<file path="config.mk">
export PLATFORM = asap7
export DESIGN_NAME = fp_norm_shift_flat
export DESIGN_NICKNAME = d
export VERILOG_FILES = /design/src/rtl/fp_norm_shift_if.sv /design/src/rtl/fp_norm_shift.sv /design/src/flat_wrapper.sv
export SDC_FILE = /design/constraint.sdc
export NUM_CORES = 1
export LEC_CHECK = 0
export BUFFER_PORTS_ARGS = -buffer_cell BUFx2_ASAP7_75t_R
export CAP_MARGIN = 5
export CORE_MARGIN = 2
export CORE_UTILIZATION = 55
export CORNER = BC
export CTS_BUF_LIST = BUFx4_ASAP7_75t_R BUFx8_ASAP7_75t_R
export DETAILED_ROUTE_END_ITERATION = 10
export GPL_TIMING_DRIVEN = 0
export PLACE_DENSITY = 0.79
export SLEW_MARGIN = 20
export SYNTH_ARGS = -nofsm -noshare
export SYNTH_HDL_FRONTEND = slang
export SYNTH_SLANG_ARGS = --single-unit
export TNS_END_PERCENT = 20
</file>
<file path="constraint.sdc">
# times in ps, capacitances in fF
create_clock -name clk -period 260 [get_ports clk]
set_input_delay 52 -clock clk [delete_from_list [all_inputs] [get_ports clk]]
set_output_delay 52 -clock clk [all_outputs]
set_load 1 [all_outputs]
</file>
<file path="src/rtl/fp_norm_shift_if.sv">
// ---------------------------------------------------------------------------
// fp_norm_shift_if
// Handshake and data bundle between the FP adder mantissa stage, the
// sequential normalizer and the exponent-adjust stage.
//   in_valid / in_ready   : sum transfer into the normalizer
//   sum                   : raw mantissa result {carry, hidden, fraction}
//   out_valid / out_ready : result transfer out of the normalizer
//   mant                  : normalized fraction, hidden bit stripped
//   adjust                : {subtract flag, shift magnitude[4:0]}
//   zero                  : sum was exactly zero
//   rbit                  : bit dropped by a right shift
// The "slave" modport is the normalizer side.
// The "master" modport is the producer/consumer side.
// ---------------------------------------------------------------------------
interface fp_norm_shift_if #(
    parameter int FRAC_W = 23
);
    logic              in_valid;
    logic              in_ready;
    logic [FRAC_W+1:0] sum;
    logic              out_valid;
    logic              out_ready;
    logic [FRAC_W-1:0] mant;
    logic [5:0]        adjust;
    logic              zero;
    logic              rbit;

    modport master (
        output in_valid, sum, out_ready,
        input  in_ready, out_valid, mant, adjust, zero, rbit
    );

    modport slave (
        input  in_valid, sum, out_ready,
        output in_ready, out_valid, mant, adjust, zero, rbit
    );
endinterface

</file>
<file path="src/rtl/fp_norm_shift.sv">
// ---------------------------------------------------------------------------
// fp_norm_shift
// Sequential post-add normalizer for the single-precision FP adder.
// A raw FRAC_W+2 bit mantissa sum is normalized with one left shift per cycle.
// A carry-out is handled instead with a single right shift.
// The block reports the normalized fraction and a sign-magnitude exponent
// adjust code. It also reports a zero flag and the bit lost on a right shift.
// Ports:
//   clk  : rising-edge clock
//   rst  : synchronous, active-high reset (aborts any operation in flight)
//   bus  : fp_norm_shift_if.slave (sum in, normalized result out)
// ---------------------------------------------------------------------------
module fp_norm_shift #(
    parameter int FRAC_W = 23
) (
    input  logic                clk,
    input  logic                rst,
    fp_norm_shift_if.slave      bus
);

    localparam int SH_W = FRAC_W + 2;

    typedef enum logic [1:0] {
        IDLE = 2'd0,
        NORM = 2'd1,
        DONE = 2'd2
    } state_t;

    state_t            state_r;
    logic [SH_W-1:0]   shreg_r;
    logic [4:0]        count_r;
    logic [FRAC_W-1:0] mant_r;
    logic [5:0]        adjust_r;
    logic              zero_r;
    logic              rbit_r;

    // Handshake flags decode directly from the registered state.
    assign bus.in_ready  = (state_r == IDLE);
    assign bus.out_valid = (state_r == DONE);
    assign bus.mant      = mant_r;
    assign bus.adjust    = adjust_r;
    assign bus.zero      = zero_r;
    assign bus.rbit      = rbit_r;

    // Control FSM, shift register and registered result fields.
    always_ff @(posedge clk) begin
        if (rst) begin
            state_r  <= IDLE;
            shreg_r  <= {SH_W{1'b0}};
            count_r  <= 5'd0;
            mant_r   <= {FRAC_W{1'b0}};
            adjust_r <= 6'd0;
            zero_r   <= 1'b0;
            rbit_r   <= 1'b0;
        end else begin
            case (state_r)
                IDLE: begin
                    if (bus.in_valid) begin
                        shreg_r <= bus.sum;
                        count_r <= 5'd0;
                        state_r <= NORM;
                    end else begin
                        state_r <= IDLE;
                    end
                end

                NORM: begin
                    // Priority: carry first, then zero, then hidden bit set.
                    // A zero sum must never enter the shift loop, so the zero
                    // test comes before the shift.
                    if (shreg_r[SH_W-1]) begin
                        mant_r   <= shreg_r[FRAC_W:1];
                        rbit_r   <= shreg_r[0];
                        adjust_r <= 6'b000001;
                        zero_r   <= 1'b0;
                        state_r  <= DONE;
                    end else if (shreg_r == {SH_W{1'b0}}) begin
                        mant_r   <= {FRAC_W{1'b0}};
                        rbit_r   <= 1'b0;
                        adjust_r <= 6'd0;
                        zero_r   <= 1'b1;
                        state_r  <= DONE;
                    end else if (shreg_r[FRAC_W]) begin
                        // An input that is already normalized gives adjust 6'b100000.
                        // The downstream stage reads that as -0.
                        mant_r   <= shreg_r[FRAC_W-1:0];
                        rbit_r   <= 1'b0;
                        adjust_r <= {1'b1, count_r};
                        zero_r   <= 1'b0;
                        state_r  <= DONE;
                    end else begin
                        shreg_r  <= {shreg_r[SH_W-2:0], 1'b0};
                        count_r  <= count_r + 5'd1;
                        state_r  <= NORM;
                    end
                end

                DONE: begin
                    // Result fields stay frozen until the consumer takes them.
                    if (bus.out_ready) begin
                        state_r <= IDLE;
                    end else begin
                        state_r <= DONE;
                    end
                end

                default: begin
                    state_r <= IDLE;
                end
            endcase
        end
    end

endmodule

</file>
<file path="src/flat_wrapper.sv">
// flat-port wrapper written by rule: the top's interface ports become plain ports
module fp_norm_shift_flat 
#(
    parameter int FRAC_W = 23
)
  (clk, rst, bus_in_valid, bus_sum, bus_out_ready, bus_in_ready, bus_out_valid, bus_mant, bus_adjust, bus_zero, bus_rbit);
  fp_norm_shift_if #(.FRAC_W(FRAC_W)) bus_i ();
  input  logic clk;
  input  logic rst;
  input wire logic [$bits(bus_i.in_valid)-1:0] bus_in_valid;
  input wire logic [$bits(bus_i.sum)-1:0] bus_sum;
  input wire logic [$bits(bus_i.out_ready)-1:0] bus_out_ready;
  output wire logic [$bits(bus_i.in_ready)-1:0] bus_in_ready;
  output wire logic [$bits(bus_i.out_valid)-1:0] bus_out_valid;
  output wire logic [$bits(bus_i.mant)-1:0] bus_mant;
  output wire logic [$bits(bus_i.adjust)-1:0] bus_adjust;
  output wire logic [$bits(bus_i.zero)-1:0] bus_zero;
  output wire logic [$bits(bus_i.rbit)-1:0] bus_rbit;
  assign bus_i.in_valid = bus_in_valid;
  assign bus_i.sum = bus_sum;
  assign bus_i.out_ready = bus_out_ready;
  assign bus_in_ready = bus_i.in_ready;
  assign bus_out_valid = bus_i.out_valid;
  assign bus_mant = bus_i.mant;
  assign bus_adjust = bus_i.adjust;
  assign bus_zero = bus_i.zero;
  assign bus_rbit = bus_i.rbit;
  fp_norm_shift #(.FRAC_W(FRAC_W)) u_core (.clk(clk), .rst(rst), .bus(bus_i));
endmodule
</file>
Word-level counts from Yosys, hierarchy flattened
Cells that the tools add are included.
{"block": "word_totals", "reg_bits": 63, "latch_bits": 0, "mem_bits_rw": 0, "rom_bits": 0, "input_bits": 29, "out_inout_bits": 33, "n_memories": 0}
{"block": "op_classes", "add_sub_neg": 1, "n_mul": 0, "div_mod_pow": 0, "order_cmp": 0, "n_eq_ne": 6, "shifts": 0, "muxes": 27, "n_bitwise": 0, "n_reduce_logical": 8}
{"op": "25-bit 2-to-1 mux", "n": 3}
{"op": "23-bit 2-to-1 mux", "n": 3}
{"op": "25-bit one-hot mux with 2 select lines", "n": 1}
{"op": "25-bit zero test", "n": 1}
{"op": "24-bit 2-to-1 mux", "n": 1}
{"op": "5-bit 2-to-1 mux", "n": 4}
{"op": "6-bit 2-to-1 mux", "n": 3}
{"op": "5-bit one-hot mux with 2 select lines", "n": 1}
{"op": "2-bit 2-to-1 mux", "n": 4}
{"op": "2-bit inequality test, second input constant", "n": 4}
{"op": "1-bit 2-to-1 mux", "n": 6}
{"op": "2-bit one-hot mux with 3 select lines", "n": 1}
{"op": "5-bit by 1-bit adder with 5-bit output, second input constant", "n": 1}
{"op": "5-bit AND reduction", "n": 1}
{"op": "2-bit AND reduction", "n": 2}
{"op": "4-bit AND reduction", "n": 1}
{"op": "3-bit nonzero test", "n": 1}
{"op": "2-bit by 1-bit == test with 1-bit output, second input constant", "n": 1}
{"op": "2-bit == test, second input constant", "n": 1}
{"op": "2-bit zero test", "n": 1}
{"op": "2-bit nonzero test", "n": 1}

Longest topological paths before layout
{"block": "logic_depth", "word_depth": 5, "mapped_depth": 8, "mapped_depth_nobuf": 5}

Worst setup path after synthesis
Ideal clock, no wire load.
{"block": "synth_path", "path_kind": "reg2reg", "startpoint": "register u_core.state_r[0]", "endpoint": "register u_core.shreg_r[10]", "setup_time_ps": 13.2, "arrival_ps": 191.0, "path_slack_ps": 55.8, "stages_incl_launch_ff": 7, "path_cell_list": "DFFHQNx1 > NAND3x1 > AND4x1 > AOI211x1 > BUFx3 > OA211x2 > AOI211x1"}
{"block": "synth_between", "elab_chain_len": 3}
{"element": "start, declared", "line_no": "fp_norm_shift.sv:29", "text": "state_t state_r;"}
{"element": "start signal, assigned", "line_no": "fp_norm_shift.sv:48", "text": "state_r <= IDLE;"}
{"element": "start signal, assigned", "line_no": "fp_norm_shift.sv:61", "text": "state_r <= NORM;"}
{"element": "start signal, assigned", "line_no": "fp_norm_shift.sv:63", "text": "state_r <= IDLE;"}
{"element": "2-bit by 1-bit == test with 1-bit output or 2-bit zero test (tied branches)", "line_no": "fp_norm_shift.sv:56", "text": "case (state_r)"}
{"element": "2-bit inequality test (no source line) or 2-bit nonzero test (tied branches)"}
{"element": "5-bit AND reduction (no source line)"}
{"element": "end signal, assigned", "line_no": "fp_norm_shift.sv:49", "text": "shreg_r <= {SH_W{1'b0}};"}
{"element": "end signal, assigned", "line_no": "fp_norm_shift.sv:59", "text": "shreg_r <= bus.sum;"}
{"element": "end signal, assigned", "line_no": "fp_norm_shift.sv:92", "text": "shreg_r <= {shreg_r[SH_W-2:0], 1'b0};"}
{"element": "end, declared", "line_no": "fp_norm_shift.sv:30", "text": "logic [SH_W-1:0] shreg_r;"}
Several ways; a longest one is shown, not always the timed one.
A chain may end at the register's enable or synchronous reset.

Final worst setup path
{"block": "layout_path", "startpoint": "register u_core.state_r[0]", "endpoint": "register u_core.shreg_r[14]"}
Same word-level chain as after synthesis.

==> metrics <==
outcome completed; Fillers just under 500; yosys warns 1; Post-DRT Antenna Nets 0; 1st-iter DRT viols 112; vias in the first global route 3406; final wirelength approximately 1100 µm; ys async rst share 0; final hold vios 0; Area Overhead vs Synth 16.3%; Root Buffer BUFx4; number of max-cap violations 0; commonest non-fill, non-tap cell in the layout BUFx2; Initial Util 0.568; DR WL/cell between 2 and 2.5 µm; layout cell share with drive strength beyond 1 0.481; f_max 4290 MHz; syn_nets 379; Max Fanout on Critical Path 10; Die ar. 179 µm²; final worst path period share 0.896; Yosys cell types 29; crit path kind flop to flop; Synth Flop Type DFFHQNx1; CTS tree done; Yosys top cell area share 0.379; crit path launch type flop; crit-path cells NAND3x1 -> AND4x1 -> AOI211x1 -> BUFx3 -> OA211x2 -> AOI211x1; routability-driven placement congestion ratio between 0.5 and 0.6; Leak Pwr roughly 33 nW; GRT overflow 0; All-Layer GR Usage 0.0730; first-pass GRT wire length 1730 µm; DRC viols 0; Slew headroom 0.843; Area contributors post-synth DFFHQNx1 (38%), AOI211x1 (17%), OA211x2 (13%); FP Rows 34; die width approximately 13 µm; crit-path most repeated cell AOI211x1; commonest non-fill, non-tap cells in the layout BUFx2 (80), DFFHQNx1 (63), OA211x2 (52); boundary pin count between 60 and 70; WP data required approximately 290 ps; RSZ-0062 raised after global routing no; CP Capture Type flop; Worst EP arrival roughly 270 ps; Final nets 450; Layout Skew ~2.8 ps; # setup viols final 0; die span in y 13.4 µm; Via density just over 7; Syn Area/Cell between 0.1 and 0.15 µm²; pin slew with the least headroom to its limit 50.2 ps; Worst-path clk slew about 17 ps; Syn Std Cell Area 48.4 µm²; fin crit period roughly 230 ps; register bit count reported by yosys between 60 and 70; CTS sink count 63; largest net degree at the start of global routing 12; sequential-to-total area share from yosys stat 0.379; via count ~3500; Max rail drop VDD around 4800 µV; hpwl dp between 700 and 800 µm; cell count after synthesis 350; Core Area around 85 µm²; cell accounting for the most synthesized area DFFHQNx1; max incr delay on CP between 50 and 60 ps; deepest clock path buffer count 2; post-layout util 0.660; Hold WC Path Type primary input to flop; I/O Buffers 60; CTS Buf Count 9; pwr dens approximately 19000 nW/µm²; Pins Over Slew Limit 0; setup TNS 0 ps; Worst path slowest cell DFFHQNx1; post-CTS resize count 0; antenna fix cells 0; H-Tree Level Count 3; post-CTS setup buffer count 0; Initial DRT Pass Iterations 3; later-pin clock latency in the skew report between 40 and 50 ps; # hold bufs at CTS 0
[cell families after synthesis]
logic type      Yosys count  share of synthesized area
buf+inv                  73                     0.0918
flops                    63                      0.379
compound gates          124                      0.358
simple gates             90                      0.171
[final timing paths]
| path | startpoint | endpoint | slack, ps | cells after the start |
|---|---|---|---|---|
| worst max-delay path | u_core.state_r[0] | u_core.shreg_r[14] | 27 | 6 |
| worst min-delay path | bus_sum[0] | u_core.shreg_r[0] | 22 | 2 |
| worst max register to register | u_core.state_r[0] | u_core.shreg_r[14] | 27 | 6 |
| worst min register to register | u_core.bus.mant[18] | u_core.bus.mant[18] | 40 | 1 |
[cell type report]
| cell class | instances | area [µm²] | share of cell area |
|---|---|---|---|
| timing repair buffer | 60 | 4.37 | 0.0777 |
| clock buffer | 10 | 1.09 | 0.0194 |
| sequential | 63 | 18.4 | 0.326 |
| tap | 68 | 1.98 | 0.0352 |
| inverter | 43 | 1.88 | 0.0334 |
| multi-input combinational | 214 | 25.6 | 0.455 |
| buffer | 30 | 2.57 | 0.0456 |
| clock inverter | 6 | 0.423 | 0.00751 |
[where the power goes]
group | internal (mW) | switching, mW
combinational | 0.155 | 0.162
sequential | 0.441 | 0.0522
clock | 0.110 | 0.143
total | 0.706 | 0.357
[sequential cells by signal, indices dropped and copies added, names as in the netlist]
name / cells
u_core.state_r: 2
u_core.count_r: 5
u_core.bus.zero: 1
u_core.bus.mant: 23
u_core.bus.adjust: 6
u_core.bus.rbit: 1
u_core.shreg_r: 25
[layer usage]
layer | routed length (µm) | up-vias | GRT usage
M1 | - | 1390 | -
M2 | 411 | 1906 | 0.165
M3 | 494 | 206 | 0.138
M4 | 100 | 43 | 0.0225
M5 | 47 | 0 | 0.0307
M6 | 0 | 0 | 0
M7 | 0 | - | 0
[critical path, delay by kind of cell, from the launching register on]
family                 cells  cell delay (ps)
AO/OA/AOI/OAI              3               72
buffers and inverters      1               29
flip-flops                 1               54
AND/OR/NAND/NOR            2               62
[cell usage after synthesis (all sizes together), types with 6 or more instances]
cell type	n
AOI211	48
OR2	25
BUF	30
AO21	6
INV	43
AND3	6
OA211	52
NAND2	26
AND2	11
DFFHQN	63
NOR2	7
AND4	9
OA21	7
[through the flow]
step	instances	setup WS [ps]	area, µm²	hold slack [ps]	power (mW)
final	494	27.0	56.3	21.6	1.06
after global routing	494	20.1	56.3	20.3	1.09
after floorplan	350	55.8	48.4	39.0	0.756
after detailed placement	478	29.1	54.8	40.0	0.823
after global placement	478	32.6	54.8	40.2	0.818
after CTS	494	30.0	56.3	20.7	1.06
Power figures use the tool's default switching activity.
